This design was run with a modified .lib file in place of the original IHP SG13G2 PDK's. Gate delays, capacitances and power were changed (see the excerpt below), so these are not the results of the original IHP SG13G2. The PDK's .lef, .gds and wire RC files are unchanged.

--- src/rtl/call_stack.sv ---
// call_stack: CALL/RET decode with a hardware return-address stack; optional fault lock via CALL_STACK_FAULT_EN (the instruction type field is the port instr_type because "type" is a reserved word)
module call_stack #(
  parameter int DEPTH = 8
) (
  input  logic                     clk,
  input  logic                     rst_n,
  input  logic [1:0]               instr_type,
  input  logic [3:0]               opcode,
  input  logic [10:0]              call_addr,
  input  logic [18:0]              pc_current,
  input  logic                     program_end,
  output logic [18:0]              subroutine_pc_next,
  output logic                     subroutine_pc_src,
  output logic [$clog2(DEPTH):0]   depth,
  output logic                     stack_overflow,
  output logic                     stack_underflow,
  output logic                     stack_fault
);
  localparam int AW = $clog2(DEPTH);
  localparam int CW = AW + 1;
  typedef enum logic {RUN, FAULT} state_t;
  state_t state, state_nx;
  logic [18:0] mem [DEPTH];
  logic [CW-1:0] count;
  logic [18:0] pc_inc;
  logic is_call, is_ret, full, empty, push, pop, ovf_redirect;
  // decode, stack bookkeeping and same-cycle redirect selection
  always_comb begin
    pc_inc = pc_current + 19'd1;
    is_call = rst_n && !program_end && state == RUN && instr_type == 2'b10 && opcode == 4'b0101;
    is_ret = rst_n && !program_end && state == RUN && instr_type == 2'b10 && opcode == 4'b0110;
    full = count == CW'(DEPTH);
    empty = count == '0;
    push = is_call && !full;
    pop = is_ret && !empty;
    stack_overflow = is_call && full;
    stack_underflow = is_ret && empty;
`ifdef CALL_STACK_FAULT_EN
    ovf_redirect = 1'b0;
    state_nx = (stack_overflow || stack_underflow) ? FAULT : state;
`else
    ovf_redirect = stack_overflow;
    state_nx = RUN;
`endif
    subroutine_pc_src = push || pop || ovf_redirect;
    subroutine_pc_next = (push || ovf_redirect) ? {8'd0, call_addr} :
                         pop ? mem[AW'(count - CW'(1))] : pc_inc;
    depth = count;
    stack_fault = state == FAULT;
  end
  // stack pointer and fault state; reset clears pending returns
  always_ff @(posedge clk) begin
    if (!rst_n) begin
      count <= '0;
      state <= RUN;
    end else begin
      state <= state_nx;
      count <= push ? count + CW'(1) : pop ? count - CW'(1) : count;
    end
  end
  // return-address storage, left untouched by reset
  always_ff @(posedge clk) begin
    if (push) mem[AW'(count)] <= pc_inc;
  end
endmodule

--- config.mk ---
export PLATFORM = ihp-sg13g2
export DESIGN_NAME = call_stack
export DESIGN_NICKNAME = d
export VERILOG_FILES = /design/src/rtl/call_stack.sv
export SDC_FILE = /design/constraint.sdc
export NUM_CORES = 1
export LEC_CHECK = 0
export ABC_AREA = 1
export BUFFER_PORTS_ARGS = -buffer_cell sg13g2_buf_4
export CAP_MARGIN = 20
export CORE_UTILIZATION = 35
export DETAILED_ROUTE_END_ITERATION = 16
export HOLD_SLACK_MARGIN = 0.15
export LIB_FILES = /design/modified/sg13g2_stdcell_typ_1p20V_25C.lib
export PLACE_DENSITY_LB_ADDON = 0.12
export SLEW_MARGIN = 20
export SYNTH_ARGS = -nofsm -noshare
export SYNTH_HDL_FRONTEND = slang
export SYNTH_SLANG_ARGS = --single-unit
--- constraint.sdc ---
create_clock -name clk -period 3 [get_ports clk]
set_input_delay 0.75 -clock clk [delete_from_list [all_inputs] [get_ports clk]]
set_output_delay 0.75 -clock clk [all_outputs]
set_load 0.01 [all_outputs]
--- ihp-sg13g2_excerpts/config.mk ---
# Some lines of ihp-sg13g2/config.mk
# A value set with ?= is a default, which the design's own settings replace.
export DONT_USE_CELLS += \
sg13g2_lgcp_1 \
sg13g2_sighold \
sg13g2_slgcp_1 \
sg13g2_dfrbp_2
export CORE_MARGIN ?= 17.5
export PLACE_DENSITY ?= 0.65
export MIN_ROUTING_LAYER    ?= Metal2
export MAX_ROUTING_LAYER    ?= Metal5
--- ihp-sg13g2_excerpts/tech.lef ---
# Some lines of ihp-sg13g2/lef/sg13g2_tech.lef
LAYER Metal2
  TYPE ROUTING ;
  DIRECTION VERTICAL ;
  PITCH 0.48 ;
  WIDTH 0.20 ;
END Metal2
LAYER Metal3
  TYPE ROUTING ;
  DIRECTION HORIZONTAL ;
  PITCH 0.42 ;
  WIDTH 0.20 ;
END Metal3
LAYER Metal4
  TYPE ROUTING ;
  DIRECTION VERTICAL ;
  PITCH 0.48 ;
  WIDTH 0.20 ;
END Metal4
LAYER Metal5
  TYPE ROUTING ;
  DIRECTION HORIZONTAL ;
  PITCH 0.42 ;
  WIDTH 0.20 ;
END Metal5
# Some lines of ihp-sg13g2/lef/sg13g2_stdcell.lef
SITE CoreSite
  CLASS CORE ;
  SIZE 0.48 BY 3.78 ;
END CoreSite
--- ihp-sg13g2_excerpts/setRC.tcl ---
# Some lines of ihp-sg13g2/setRC.tcl
# Resistance in kohm and capacitance in pF, per um of wire. Final timing uses extracted values instead.
set_layer_rc -layer Metal2 -resistance 2.53519E-03 -capacitance 1.69121E-04
set_layer_rc -layer Metal3 -resistance 1.54329E-03 -capacitance 1.82832E-04
set_layer_rc -layer Metal4 -resistance 6.31424E-04 -capacitance 1.66454E-04
set_layer_rc -layer Metal5 -resistance 6.84051E-04 -capacitance 8.57431E-05
set_wire_rc -signal -resistance 2.07259E-03 -capacitance 1.73072E-04
set_wire_rc -clock -resistance 2.48603E-03 -capacitance 1.44812E-04
--- ihp-sg13g2_excerpts/modified/cells.lib ---
/* modified .lib: these are not the original PDK's values */
/* Excerpt of the modified library that the flow read. It holds, for a selection of cell families,
   the type with the most instances after synthesis of the first run. It also covers part of the
   worst setup path after synthesis of the first run. Delay tables are given for some arcs of that
   path, cut to the rows and columns near its slews and loads. The other tables are samples, cut to
   their first index points. Other cells, attributes and tables are omitted. */
/* /design/modified/sg13g2_stdcell_typ_1p20V_25C.lib (modified) */
library (sg13g2_stdcell_typ_1p20V_25C) {
  delay_model : table_lookup;
  capacitive_load_unit (1,pf);
  leakage_power_unit : "1pW";
  time_unit : "1ns";
  voltage_unit : "1V";
  nom_voltage : 1.2;
  power_lut_template (POWER_7x7ds1) {
    variable_1 : input_transition_time;
    variable_2 : total_output_net_capacitance;
  }
  lu_table_template (TIMING_DELAY_7x7ds1) {
    variable_1 : input_net_transition;
    variable_2 : total_output_net_capacitance;
  }
  power_lut_template (passive_POWER_7x1ds1) {
    variable_1 : input_transition_time;
  }
  cell (sg13g2_a221oi_1) {
    area : 14.5152;
    cell_leakage_power : 243.098;
    pin (Y) {
      direction : "output";
      function : "!((A1*A2)+(B1*B2)+C1)";
      max_capacitance : 0.3;
      timing () {
        related_pin : "A1";
        timing_sense : negative_unate;
        timing_type : combinational;
        cell_rise (TIMING_DELAY_7x7ds1) {
          index_1 ("0.0186, 0.0966, 0.174");
          index_2 ("0.001, 0.0234");
          values ( \
            "0.119605, 0.344232", \
            "0.151353, 0.378336", \
            "0.173388, 0.404043" \
          );
        }
      }
    }
    pin (A1) {
      direction : "input";
      capacitance : 0.00225458;
      rise_capacitance : 0.00223535;
      fall_capacitance : 0.00227381;
    }
    pin (A2) {
      direction : "input";
      capacitance : 0.00228188;
      rise_capacitance : 0.00231858;
      fall_capacitance : 0.00224518;
    }
    pin (B1) {
      direction : "input";
      capacitance : 0.00222264;
      rise_capacitance : 0.00221632;
      fall_capacitance : 0.00222897;
    }
    pin (B2) {
      direction : "input";
      capacitance : 0.00229565;
      rise_capacitance : 0.00234479;
      fall_capacitance : 0.00224651;
    }
    pin (C1) {
      direction : "input";
      capacitance : 0.00217048;
      rise_capacitance : 0.00222936;
      fall_capacitance : 0.00211161;
    }
  }
  cell (sg13g2_buf_1) {
    area : 7.2576;
    cell_leakage_power : 105.904;
    pin (X) {
      direction : "output";
      function : "A";
      max_capacitance : 0.3;
      timing () {
        related_pin : "A";
        timing_sense : positive_unate;
        timing_type : combinational;
        cell_rise (TIMING_DELAY_7x7ds1) {
          index_1 ("0.0186, 0.0966");
          index_2 ("0.001, 0.0234");
          values ( \
            "0.05318, 0.123387", \
            "0.0887825, 0.159674" \
          );
        }
      }
    }
    pin (A) {
      direction : "input";
      capacitance : 0.00208232;
      rise_capacitance : 0.00210931;
      fall_capacitance : 0.00205533;
    }
  }
  cell (sg13g2_dfrbpq_1) {
    area : 48.9888;
    cell_leakage_power : 474.78;
    pin (Q) {
      direction : "output";
      function : "IQ";
      max_capacitance : 0.3;
      timing () {
        related_pin : "CLK";
        timing_sense : non_unate;
        timing_type : rising_edge;
        cell_rise (TIMING_DELAY_7x7ds1) {
          index_1 ("0.0186, 0.0966, 0.174");
          index_2 ("0.001, 0.0234, 0.039");
          values ( \
            "0.182885, 0.259221, 0.3099", \
            "0.226843, 0.303851, 0.354667", \
            "0.256876, 0.333742, 0.384545" \
          );
        }
      }
    }
    pin (CLK) {
      direction : "input";
      capacitance : 0.00204956;
      rise_capacitance : 0.00219732;
      fall_capacitance : 0.00187718;
      internal_power () {
        rise_power (passive_POWER_7x1ds1) {
          index_1 ("0.0186, 0.0966, 0.174");
          values ( \
            "0.0122619, 0.0118332, 0.0118625" \
          );
        }
      }
    }
    pin (D) {
      direction : "input";
      capacitance : 0.00105052;
      rise_capacitance : 0.00104305;
      fall_capacitance : 0.00105799;
    }
    pin (RESET_B) {
      direction : "input";
      capacitance : 0.00376413;
      rise_capacitance : 0.00377148;
      fall_capacitance : 0.003758;
    }
    ff (IQ,IQN) {
      clear : "RESET_B'";
      clocked_on : "CLK";
      next_state : "D";
    }
  }
  cell (sg13g2_inv_1) {
    area : 5.4432;
    cell_leakage_power : 94.5048;
    pin (Y) {
      direction : "output";
      function : "!(A)";
      max_capacitance : 0.3;
      timing () {
        related_pin : "A";
        timing_sense : negative_unate;
        timing_type : combinational;
        cell_rise (TIMING_DELAY_7x7ds1) {
          index_1 ("0.0186, 0.0966, 0.174");
          index_2 ("0.001, 0.0234, 0.039");
          values ( \
            "0.0259115, 0.10697, 0.161453", \
            "0.0501901, 0.160498, 0.217151", \
            "0.0623187, 0.202898, 0.266159" \
          );
        }
      }
    }
    pin (A) {
      direction : "input";
      capacitance : 0.00220794;
      rise_capacitance : 0.00224778;
      fall_capacitance : 0.0021681;
    }
  }
  cell (sg13g2_mux2_1) {
    area : 18.144;
    cell_leakage_power : 374.435;
    pin (X) {
      direction : "output";
      function : "(!S*A0)+(S*A1)";
      max_capacitance : 0.3;
      timing () {
        related_pin : "A0";
        timing_sense : positive_unate;
        timing_type : combinational;
        cell_rise (TIMING_DELAY_7x7ds1) {
          index_1 ("0.0186, 0.0966, 0.174");
          index_2 ("0.001, 0.0234");
          values ( \
            "0.109645, 0.207655", \
            "0.158932, 0.257404", \
            "0.192472, 0.292183" \
          );
        }
      }
    }
    pin (A0) {
      direction : "input";
      capacitance : 0.00239127;
      rise_capacitance : 0.00242779;
      fall_capacitance : 0.00235475;
    }
    pin (A1) {
      direction : "input";
      capacitance : 0.00248076;
      rise_capacitance : 0.00251713;
      fall_capacitance : 0.0024444;
    }
    pin (S) {
      direction : "input";
      capacitance : 0.00434327;
      rise_capacitance : 0.00438307;
      fall_capacitance : 0.00430347;
    }
  }
  cell (sg13g2_nand2_1) {
    area : 7.2576;
    cell_leakage_power : 113.744;
    pin (Y) {
      direction : "output";
      function : "!(A*B)";
      max_capacitance : 0.3;
      internal_power () {
        related_pin : "B";
        rise_power (POWER_7x7ds1) {
          index_1 ("0.0186, 0.0966");
          index_2 ("0.001, 0.0234, 0.039");
          values ( \
            "0.00234014, 0.00251714, 0.00248753", \
            "0.00215713, 0.00235383, 0.00236007" \
          );
        }
      }
    }
    pin (A) {
      direction : "input";
      capacitance : 0.00285707;
      rise_capacitance : 0.00289836;
      fall_capacitance : 0.00281578;
    }
    pin (B) {
      direction : "input";
      capacitance : 0.00294834;
      rise_capacitance : 0.00306507;
      fall_capacitance : 0.0028316;
    }
  }
  cell (sg13g2_nand3_1) {
    area : 9.072;
    pin (Y) {
      direction : "output";
      function : "!(A*B*C)";
      max_capacitance : 0.3;
      timing () {
        related_pin : "C";
        timing_sense : negative_unate;
        timing_type : combinational;
        cell_fall (TIMING_DELAY_7x7ds1) {
          index_1 ("0.0186, 0.0966");
          index_2 ("0.001, 0.0234");
          values ( \
            "0.0520075, 0.175187", \
            "0.0754325, 0.203624" \
          );
        }
      }
    }
    pin (A) {
      direction : "input";
      capacitance : 0.00285097;
      rise_capacitance : 0.00288658;
      fall_capacitance : 0.00281536;
    }
    pin (B) {
      direction : "input";
      capacitance : 0.0029794;
      rise_capacitance : 0.00308376;
      fall_capacitance : 0.00287503;
    }
    pin (C) {
      direction : "input";
      capacitance : 0.00294938;
      rise_capacitance : 0.00306925;
      fall_capacitance : 0.00282951;
    }
  }
  cell (sg13g2_nand4_1) {
    area : 10.8864;
    pin (Y) {
      direction : "output";
      function : "!(A*B*C*D)";
      max_capacitance : 0.3;
      timing () {
        related_pin : "A";
        timing_sense : negative_unate;
        timing_type : combinational;
        cell_fall (TIMING_DELAY_7x7ds1) {
          index_1 ("0.0186, 0.0966, 0.174");
          index_2 ("0.001, 0.0234, 0.039");
          values ( \
            "0.0519994, 0.214951, 0.326431", \
            "0.0757883, 0.245246, 0.357143", \
            "0.0925497, 0.275498, 0.3881" \
          );
        }
      }
    }
    pin (A) {
      direction : "input";
      capacitance : 0.00284232;
      rise_capacitance : 0.00287345;
      fall_capacitance : 0.00281118;
    }
    pin (B) {
      direction : "input";
      capacitance : 0.00298024;
      rise_capacitance : 0.00307591;
      fall_capacitance : 0.00288455;
    }
    pin (C) {
      direction : "input";
      capacitance : 0.00299878;
      rise_capacitance : 0.00310704;
      fall_capacitance : 0.00289052;
    }
    pin (D) {
      direction : "input";
      capacitance : 0.00296935;
      rise_capacitance : 0.00309006;
      fall_capacitance : 0.00284865;
    }
  }
  cell (sg13g2_nor2_1) {
    area : 7.2576;
    cell_leakage_power : 92.8743;
    pin (Y) {
      direction : "output";
      function : "!(A+B)";
      max_capacitance : 0.3;
    }
    pin (A) {
      direction : "input";
      capacitance : 0.00237173;
      rise_capacitance : 0.0023495;
      fall_capacitance : 0.00239396;
    }
    pin (B) {
      direction : "input";
      capacitance : 0.00227687;
      rise_capacitance : 0.00233436;
      fall_capacitance : 0.00221937;
    }
  }
  cell (sg13g2_nor2b_2) {
    area : 12.7008;
    pin (Y) {
      direction : "output";
      function : "!(A+!B_N)";
      max_capacitance : 0.6;
      timing () {
        related_pin : "A";
        timing_sense : negative_unate;
        timing_type : combinational;
        cell_rise (TIMING_DELAY_7x7ds1) {
          index_1 ("0.0186, 0.0966, 0.174, 0.3294");
          index_2 ("0.001, 0.0468");
          values ( \
            "0.0353302, 0.191956", \
            "0.0590011, 0.232579", \
            "0.0709587, 0.271195", \
            "0.0875741, 0.337714" \
          );
        }
      }
    }
    pin (A) {
      direction : "input";
      capacitance : 0.00442389;
      rise_capacitance : 0.00454582;
      fall_capacitance : 0.00430196;
    }
    pin (B_N) {
      direction : "input";
      capacitance : 0.00209077;
      rise_capacitance : 0.00212552;
      fall_capacitance : 0.00205602;
    }
  }
  cell (sg13g2_o21ai_1) {
    area : 9.072;
    cell_leakage_power : 112.71;
    pin (Y) {
      direction : "output";
      function : "!((A1+A2)*B1)";
      max_capacitance : 0.3;
      timing () {
        related_pin : "A2";
        timing_sense : negative_unate;
        timing_type : combinational;
        cell_fall (TIMING_DELAY_7x7ds1) {
          index_1 ("0.3294, 0.6408, 1.263");
          index_2 ("0.001, 0.0234, 0.039");
          values ( \
            "0.0839807, 0.227114, 0.298071", \
            "0.0984917, 0.292421, 0.379527", \
            "0.111027, 0.383599, 0.498844" \
          );
        }
      }
      internal_power () {
        related_pin : "B1";
        rise_power (POWER_7x7ds1) {
          index_1 ("0.0186, 0.0966, 0.174");
          index_2 ("0.001, 0.0234, 0.039");
          values ( \
            "0.00239933, 0.00312693, 0.00311613", \
            "0.00218205, 0.00279254, 0.00284775", \
            "0.00239212, 0.0025876, 0.00278078" \
          );
        }
      }
    }
    pin (A1) {
      direction : "input";
      capacitance : 0.00225894;
      rise_capacitance : 0.002321;
      fall_capacitance : 0.00219688;
    }
    pin (A2) {
      direction : "input";
      capacitance : 0.0022382;
      rise_capacitance : 0.00236345;
      fall_capacitance : 0.00211295;
    }
    pin (B1) {
      direction : "input";
      capacitance : 0.00215045;
      rise_capacitance : 0.00221075;
      fall_capacitance : 0.00209016;
    }
  }
  cell (sg13g2_tiehi) {
    area : 7.2576;
    cell_leakage_power : 54.0015;
    pin (L_HI) {
      direction : "output";
      function : "1";
    }
  }
  cell (sg13g2_xor2_1) {
    area : 14.5152;
    cell_leakage_power : 271.681;
    pin (X) {
      direction : "output";
      function : "(A^B)";
      max_capacitance : 0.3;
      timing () {
        related_pin : "B";
        timing_sense : non_unate;
        timing_type : combinational;
        cell_rise (TIMING_DELAY_7x7ds1) {
          index_1 ("0.0966, 0.174, 0.3294");
          index_2 ("0.001, 0.0234");
          values ( \
            "0.130404, 0.366007", \
            "0.156002, 0.412151", \
            "0.18719, 0.493719" \
          );
        }
      }
    }
    pin (A) {
      direction : "input";
      capacitance : 0.00511329;
      rise_capacitance : 0.00517415;
      fall_capacitance : 0.00505242;
    }
    pin (B) {
      direction : "input";
      capacitance : 0.00457069;
      rise_capacitance : 0.00464293;
      fall_capacitance : 0.00449846;
    }
  }
}
# results with the modified .lib
Use of the excerpt's cells after synthesis of the first run.
Cells by type: nand2_1 (number 242, area of all instances 1756.3 um^2); dfrbpq_1 (number 156, area of all instances 7642.3 um^2); o21ai_1 (number 152, area of all instances 1378.9 um^2); inv_1 (number 65, area of all instances 353.8 um^2); buf_1 (number 50, area of all instances 362.9 um^2); mux2_1 (number 37, area of all instances 671.3 um^2); nand3_1 (number 29, area of all instances 263.1 um^2); nor2_1 (number 23, area of all instances 166.9 um^2); nand4_1 (number 21, area of all instances 228.6 um^2); a221oi_1 (number 20, area of all instances 290.3 um^2); xor2_1 (number 8, area of all instances 116.1 um^2); nor2b_2 (number 4, area of all instances 50.8 um^2); tiehi (number 1, area of all instances 7.3 um^2); types not in the excerpt (11) (number 62, area of all instances 591.4 um^2); all cells (number 870, area of all instances 13880.0 um^2).

Slew, load and delay along the worst setup path after synthesis of the first run. OpenSTA, ideal clock, no wires.

Path kind: input port to output port. Input arrival: 0.7500 ns.

Arcs: nand3_1 (pins C to Y, edges rise to fall, input slew 0.0000 ns, fanout 3, output load 0.0106 pF, cell delay 0.0985 ns); nor2b_2 (pins A to Y, edges fall to rise, input slew 0.0987 ns, fanout 4, output load 0.0127 pF, cell delay 0.1038 ns); nand4_1 (pins A to Y, edges rise to fall, input slew 0.0945 ns, fanout 2, output load 0.0072 pF, cell delay 0.1219 ns); nor2b_2 (pins A to Y, edges fall to rise, input slew 0.1126 ns, fanout 4, output load 0.0109 pF, cell delay 0.1002 ns); nand4_1 (pins A to Y, edges rise to fall, input slew 0.0893 ns, fanout 2, output load 0.0088 pF, cell delay 0.1324 ns); nor2b_2 (pins A to Y, edges fall to rise, input slew 0.1267 ns, fanout 4, output load 0.0132 pF, cell delay 0.1127 ns); nand4_1 (pins A to Y, edges rise to fall, input slew 0.1015 ns, fanout 2, output load 0.0088 pF, cell delay 0.1362 ns); xor2_1 (pins B to X, edges fall to rise, input slew 0.1280 ns, fanout 9, output load 0.0213 pF, cell delay 0.3616 ns); o21ai_1 (pins A2 to Y, edges rise to fall, input slew 0.3426 ns, fanout 1, output load 0.0100 pF, cell delay 0.1430 ns).

Arrival time: 2.0600 ns. Data required time: 2.2500 ns. Slack: 0.1900 ns.

# results with the modified .lib
==> impl_metrics.py, run 1 <==
metrics = {
    "status": {
        "outcome": "complete, but fails checks",
        "failed_checks": "fanout limit, setup timing",
    },
    "floorplanning": {
        "die_area_sq_um": 54800,
        "tap-cell-count": 0,
        "die_h_um": 234,
        "die_x_um": 234,
        "floorplan.initialDensity": 0.355,
        "floorplan.core_area_sq_um": 39100,
        "floorplan.rows": 52,
        "io_pins": 66,
    },
    "critical_path": {
        "reg2reg_from": "depth[0]",
        "cp.arrival_ns": 2.28,
        "critical_path.most_common_cell": "nor2b_2",
        "end_kind": "output pin",
        "reg2reg_slack_ns": 1.15,
        "worst_ep_required_time_ns": 2.25,
        "crit_start": "pc_current[2]",
        "timing.critical_path.slowest_stage_cell": "nand4_1",
        "worstPathMaxFanout": 3,
        "critical_path.max_stage_delay_ns": 0.17,
        "crit_type": "in -> out",
        "crit_chain": "buf_16 -> nand3_1 -> nor2b_2 -> nand4_1 -> buf_4 -> nor2b_2 -> nand4_1 -> nor2b_2 -> nand4_1 -> nor2b_2 -> buf_2 -> nor2_2 -> nand2b_1 -> o21ai_1 -> buf_4",
        "critical_path.startpoint_type": "input pin",
    },
    "grt": {
        "wire_length_of_the_first_global_routing_pass_um": 47900,
        "grt_start_max_net_pins": 17,
        "grt_overflow": 0,
        "groute.usage.overall": 0.0775,
        "initial_antenna_violation_count": 0,
        "grt_pass1_vias": 6818,
    },
    "routing": {
        "detailedRoute.firstPassIterationCount": 4,
        "route.layer.metal2.wl_um": 16600,
        "drcViolationCount": 0,
        "detail-route-antenna-nets": 0,
        "post_drt_via_cell_ratio": 5.50,
        "metal3RoutedLength_um": 15100,
        "drt_iter0_markers": 289,
        "postRouteWirelength_um": 32100,
        "metal4_wirelength_um": 412,
        "routed-via-count": 6648,
        "route.detailed.wl_per_inst_um": 26.6,
    },
    "flow_run": {
        "drv_cap": 0,
    },
    "placed_design": {
        "placed_cell_area_sq_um": 16300,
        "post-dp-hpwl_um": 24300,
        "dp.cells": 1137,
        "port_buffers": 64,
        "dp_worst_setup_slack_ns": -0.0452,
        "gp_congestion": 0.506,
    },
    "sta": {
        "setup_viol": 3,
        "tcrit_tclk_final": 1.01,
        "setup_repair_after_global_routing_missed_its_margin": "true",
        "max_freq_mhz": 331,
        "final-max-slew-violation-count": 0,
        "post-route-worst-setup-slack_ns": -0.0252,
        "max_fanout_violation_count": 1,
        "finalWorstPathRequiredPeriod_ns": 3.03,
        "final-hold-violation-count": 0,
        "worst_clock_skew_ns": 0.00520,
        "timing.max_slew.rel_slack": 0.865,
        "worst-slew-pin-transition_ns": 0.338,
    },
    "finish": {
        "fillerInstances": 2381,
        "most-common-layout-cells": "238 x nand2_1, 156 x dfrbpq_1, 156 x tiehi",
        "fraction_of_layout_cells_with_a_size_suffix_above_1": 0.128,
        "final_util": 0.463,
        "fin_cells": 1208,
        "layout.cell_area.non_filler_sq_um": 18100,
        "antenna_cells_inserted": 0,
        "nNetsFinal": 1245,
        "area_growth_syn_to_layout_pct": 30.4,
        "final_common_cell": "nand2_1",
    },
    "yosys": {
        "synth.distinct_cells": 24,
        "synth.avg_cell_area_sq_um": 16.0,
        "sequential_cell_area_fraction_in_the_yosys_report": 0.551,
        "syn_area_sq_um": 13900,
        "netlist_instances": 870,
        "seq_cells_post_synth": 156,
        "synthesis.yosys.warnings": 1,
    },
    "cts": {
        "numClockSinks": 156,
        "tritoncts": "done",
        "cts.hold.buffers_added": 0,
        "cts.reportedPaths.clkPinSlew_ns": 0.02,
        "cts-buffers-inserted": 49,
        "clock_latency_ns": 0.39,
        "htree_num_levels": 5,
        "ctsRootBufferMaster": "buf_8",
        "clock_tree.buffer_depth": 3,
    },
    "power": {
        "cellLeakagePower_nw": 1330,
        "power.density_nw_per_um2": 349,
        "irDropWorstVdd_mv": 18.0,
    },
    "hold_path": {
        "timing.hold.worst.start": "mem[2][9]",
        "holdCritPathClass": "reg -> reg",
    },
}
layer usage:
metal	vias to the layer above	GRT usage	part of all wire
Metal2	3026	0.181	0.52
Metal3	78	0.133	0.47
Metal5	-	0	0.00053
Metal4	4	0.000794	0.013
Metal1	3540	-	-
final timing paths:
| path | depth (start not counted) | endpoint |
|---|---|---|
| worst max-delay path | 15 | subroutine_pc_next[16] |
| worst min-delay path | 2 | mem[2][9] |
| worst max register to register | 9 | mem[3][9] |
| worst min register to register | 2 | mem[2][9] |
repair_timing:
action	4_1_cts	5_1_grt
setup buffers	5	16
gates resized for setup	7	20
setup endpoints to repair	6	13
pin swaps	4	11
worst max-delay path, delay by kind of cell:
kind | cells | cell delay, ns
and+or+nand+nor | 10 | 0.98
buffers and inverters | 4 | 0.42
AOI/OAI and AO/OA | 1 | 0.11
kinds of logic (layout without fill, tap and decap cells):
kind of cell	Yosys count	count (layout)	share of synthesized area
AOI/OAI and AO/OA	193	193	0.134
other	2	157	0.00105
and+or+nand+nor	349	349	0.198
buffers and inverters	122	305	0.0561
muxes	37	37	0.0484
xor gates and xnor gates	11	11	0.0115
DFF	156	156	0.551
layout make-up:
| class | instances | area [sq um] | share of cell area |
|---|---|---|---|
| tie cells | 157 | 1140 | 0.0630 |
| clock buffers | 49 | 1500 | 0.0831 |
| multi-input cells | 590 | 5480 | 0.303 |
| inverters | 66 | 372 | 0.0206 |
| flip-flops and latches | 156 | 7640 | 0.422 |
| repair buffers | 186 | 1930 | 0.107 |
| clock inverters | 4 | 21.8 | 0.00120 |
Yosys cell counts (all sizes together):
cell type	instances	area, sq um
a21oi	18	163
a221oi	20	290
a22oi	3	32.5
buf	56	417
dfrbpq	156	7640
inv	66	361
mux2	37	671
nand2	244	1780
nand2b	6	54.4
nand3	29	263
nand4	21	229
nor2	23	167
nor2b	17	169
nor3	5	45.4
nor4	4	43.5
o21ai	152	1380
tiehi	1	7.26
tielo	1	7.26
xnor2	3	43.5
xor2	8	116
stage by stage:
stage | hold slack [ns] | TNS (ns) | power, mW
3_5_place_dp | 0.300 | -0.0529 | 3.35
6_report | 0.305 | -0.0520 | 6.31
2_1_floorplan | 0.285 | 0 | 3.24
3_3_place_gp | 0.298 | -0.0187 | 3.35
4_1_cts | 0.310 | 0 | 6.32
5_1_grt | 0.319 | -0.738 | 6.45
where the power goes:
part,switching [mW],internal [mW]
Combinational,0.0862,0.103
Clock,0.632,2.34
Sequential,0.00734,3.14
Total,0.726,5.58
state kept, by name, indices dropped and copies added (netlist names):
name   count
depth      4
mem      152
Note: power is estimated with default switching activity, not from simulation.
==> run 2: changes to the inputs <==
--- a/config.mk
+++ b/config.mk
@@ -6,10 +6,10 @@
 export NUM_CORES = 1
 export LEC_CHECK = 0
 export ABC_AREA = 1
-export BUFFER_PORTS_ARGS = -buffer_cell sg13g2_buf_4
 export CAP_MARGIN = 20
 export CORE_UTILIZATION = 35
 export DETAILED_ROUTE_END_ITERATION = 16
+export DONT_BUFFER_PORTS = 1
 export HOLD_SLACK_MARGIN = 0.15
 export LIB_FILES = /design/modified/sg13g2_stdcell_typ_1p20V_25C.lib
 export PLACE_DENSITY_LB_ADDON = 0.12
# results with the modified .lib
==> run 2 against run 1 <==
Compared with the run above: the flow finishes with violations (fanout limit); fmax grew 4.6%; sequential share of layout area grew 2.6 points; total power shrank 1.1%; highest routed layer is now Metal4.
==> impl_metrics.py, run 2 (synthesis gave the netlist of run 1 again) <==
metrics = {
    "status": {
        "outcome": "complete, but fails checks",
        "failed_checks": "fanout limit",
    },
    "critical_path": {
        "cp.arrival_ns": 2.14,
        "critical_path.startpoint_type": "input pin",
        "regToRegEndpoint": "mem[0][14]",
        "end_kind": "output pin",
        "reg2regPathDepth": 11,
        "crit_type": "in -> out",
        "reg2reg_from": "depth[0]",
        "worstPathMaxFanout": 12,
        "crit_start": "pc_current[0]",
        "reg2reg_slack_ns": 1.21,
        "crit_end": "subroutine_pc_next[17]",
        "worst_ep_required_time_ns": 2.25,
    },
    "routing": {
        "metal3RoutedLength_um": 15100,
        "detail-route-antenna-nets": 0,
        "route.layer.metal2.wl_um": 16700,
        "post_drt_via_cell_ratio": 5.63,
        "detailedRoute.firstPassIterationCount": 4,
        "route.detailed.wl_per_inst_um": 28.5,
        "metal4_wirelength_um": 561,
        "drcViolationCount": 0,
        "drt_iter0_markers": 259,
        "routed-via-count": 6402,
        "postRouteWirelength_um": 32400,
    },
    "flow_run": {
        "drv_cap": 0,
    },
    "sta": {
        "post-route-worst-setup-slack_ns": 0.109,
        "finalWorstPathRequiredPeriod_ns": 2.89,
        "max_fanout_violation_count": 1,
        "setup_viol": 0,
        "max_freq_mhz": 346,
        "setup_repair_after_global_routing_missed_its_margin": "true",
        "timing.max_slew.rel_slack": 0.868,
        "setup_total_negative_slack_ns": 0,
        "worst_clock_skew_ns": 0.00879,
        "tcrit_tclk_final": 0.964,
        "final-hold-violation-count": 0,
        "worst-slew-pin-transition_ns": 0.332,
        "final-max-slew-violation-count": 0,
    },
    "power": {
        "power.net_switching_uw": 719,
        "power.density_nw_per_um2": 366,
        "power_frac_seq": 0.504,
        "p_comb_frac": 0.017,
        "cell_internal_pwr_mw": 5.52,
        "irDropWorstVdd_mv": 9.22,
        "pwr-share-clk": 0.479,
        "cellLeakagePower_nw": 1380,
        "switching_share": 0.115,
    },
    "floorplanning": {
        "die_x_um": 234,
        "tap-cell-count": 0,
        "floorplan.core_area_sq_um": 39100,
        "io_pins": 66,
        "floorplan.rows": 52,
        "die_area_sq_um": 54800,
        "die_h_um": 234,
        "floorplan.initialDensity": 0.355,
    },
    "finish": {
        "top_register": "mem",
        "final_util": 0.436,
        "most-common-layout-cells": "238 x nand2_1, 156 x tiehi, 154 x dfrbpq_1",
        "antenna_cells_inserted": 0,
        "nNetsFinal": 1174,
        "sequential_cell_area_sq_um": 7650,
        "multiInputGateArea_sq_um": 5470,
        "layout.cell_area.non_filler_sq_um": 17000,
        "final_common_cell": "nand2_1",
        "max_reg_flops": 152,
        "fillerInstances": 2408,
        "fraction_of_layout_cells_with_a_size_suffix_above_1": 0.0730,
        "area_growth_syn_to_layout_pct": 22.8,
        "fin_cells": 1137,
    },
    "grt": {
        "grt_overflow": 0,
        "grt_pass1_vias": 6587,
        "grt_start_max_net_pins": 17,
        "initial_antenna_violation_count": 0,
        "groute.usage.overall": 0.0794,
        "wire_length_of_the_first_global_routing_pass_um": 48500,
    },
    "cts": {
        "clock_latency_ns": 0.39,
        "clock_tree.buffer_depth": 3,
        "cts.reportedPaths.clkPinSlew_ns": 0.03,
        "cts-buffers-inserted": 49,
        "cts.hold.buffers_added": 0,
        "tritoncts": "done",
        "ctsRootBufferMaster": "buf_8",
        "numClockSinks": 156,
        "htree_num_levels": 5,
    },
    "placed_design": {
        "gp_congestion": 0.542,
        "placed_cell_area_sq_um": 15300,
        "port_buffers": 0,
        "dp_worst_setup_slack_ns": -0.0674,
        "dp.cells": 1066,
        "post-dp-hpwl_um": 24200,
    },
    "hold_path": {
        "holdCritPathClass": "reg -> reg",
    },
}
## run 2: changes by cell type in the layout (fill, tap and decap cells not counted), moves of 2 or more
cell,previous run,this run
inv_1,65,63
dfrbpq_2,0,2
buf_2,18,8
nor2_2,4,2
buf_8,36,33
buf_1,100,102
nor2_1,19,21
inv_2,4,6
dfrbpq_1,156,154
buf_4,64,5
## run 2: area by class of cell
cell class | count | area share
multi-input cells | 590 | 0.321
clock inverters | 4 | 0.00128
clock buffers | 49 | 0.0883
tie cells | 157 | 0.0669
flip-flops and latches | 156 | 0.449
repair buffers | 115 | 0.0520
inverters | 66 | 0.0220
## run 2: power groups by stage
stage	Sequential, mW	Combinational [mW]	Clock (mW)
2_1_floorplan	3.17	0.0738	0
3_3_place_gp	3.17	0.102	0
3_5_place_dp	3.17	0.101	0
4_1_cts	3.14	0.102	3.01
5_1_grt	3.15	0.125	3.10
6_report	3.15	0.108	2.99
## run 2: worst min path at each step
| stage | startpoint | slack (ns) | to | cells past startpoint |
|---|---|---|---|---|
| floorplan | mem[1][8] | 0.29 | mem[1][8] | 2 |
| global placement | mem[1][8] | 0.30 | mem[1][8] | 2 |
| detailed placement | mem[2][9] | 0.30 | mem[2][9] | 2 |
| CTS | mem[2][9] | 0.31 | mem[2][9] | 2 |
| global route | mem[2][8] | 0.32 | mem[2][8] | 2 |
| finish | mem[5][15] | 0.30 | mem[5][15] | 2 |
## run 2: critical path: stages
cell,delay [ns]
nand3_1,0.08
nor2b_2,0.10
nand4_1,0.10
buf_4,0.11
nor2b_2,0.09
nand4_1,0.17
nor2b_2,0.09
nand4_1,0.14
nor2b_2,0.11
buf_1,0.11
nand2_2,0.05
nand2b_1,0.05
nand2_2,0.04
o21ai_1,0.15
## run 2: metal layers
metal   GRT usage  vias to the layer above  share of wire
Metal1          -                     3408              -
Metal2      0.187                     2910           0.52
Metal4   0.000794                        0          0.017
Metal3      0.135                       84           0.47
Metal5          0                        -              0
## run 2: timing repair
| item | 4_1_cts | 5_1_grt |
|---|---|---|
| setup buffers | 1 | 18 |
| hold endpoints to repair | 0 | 0 |
| pin swaps | 1 | 12 |
| setup endpoints to repair | 15 | 20 |
| gates resized for setup | 5 | 14 |
## run 2: stage by stage
| stage | hold WS, ns | total power, mW |
|---|---|---|
| floorplan | 0.285 | 3.24 |
| global placement | 0.297 | 3.27 |
| detailed placement | 0.300 | 3.27 |
| CTS | 0.309 | 6.25 |
| global route | 0.322 | 6.37 |
| finish | 0.303 | 6.24 |
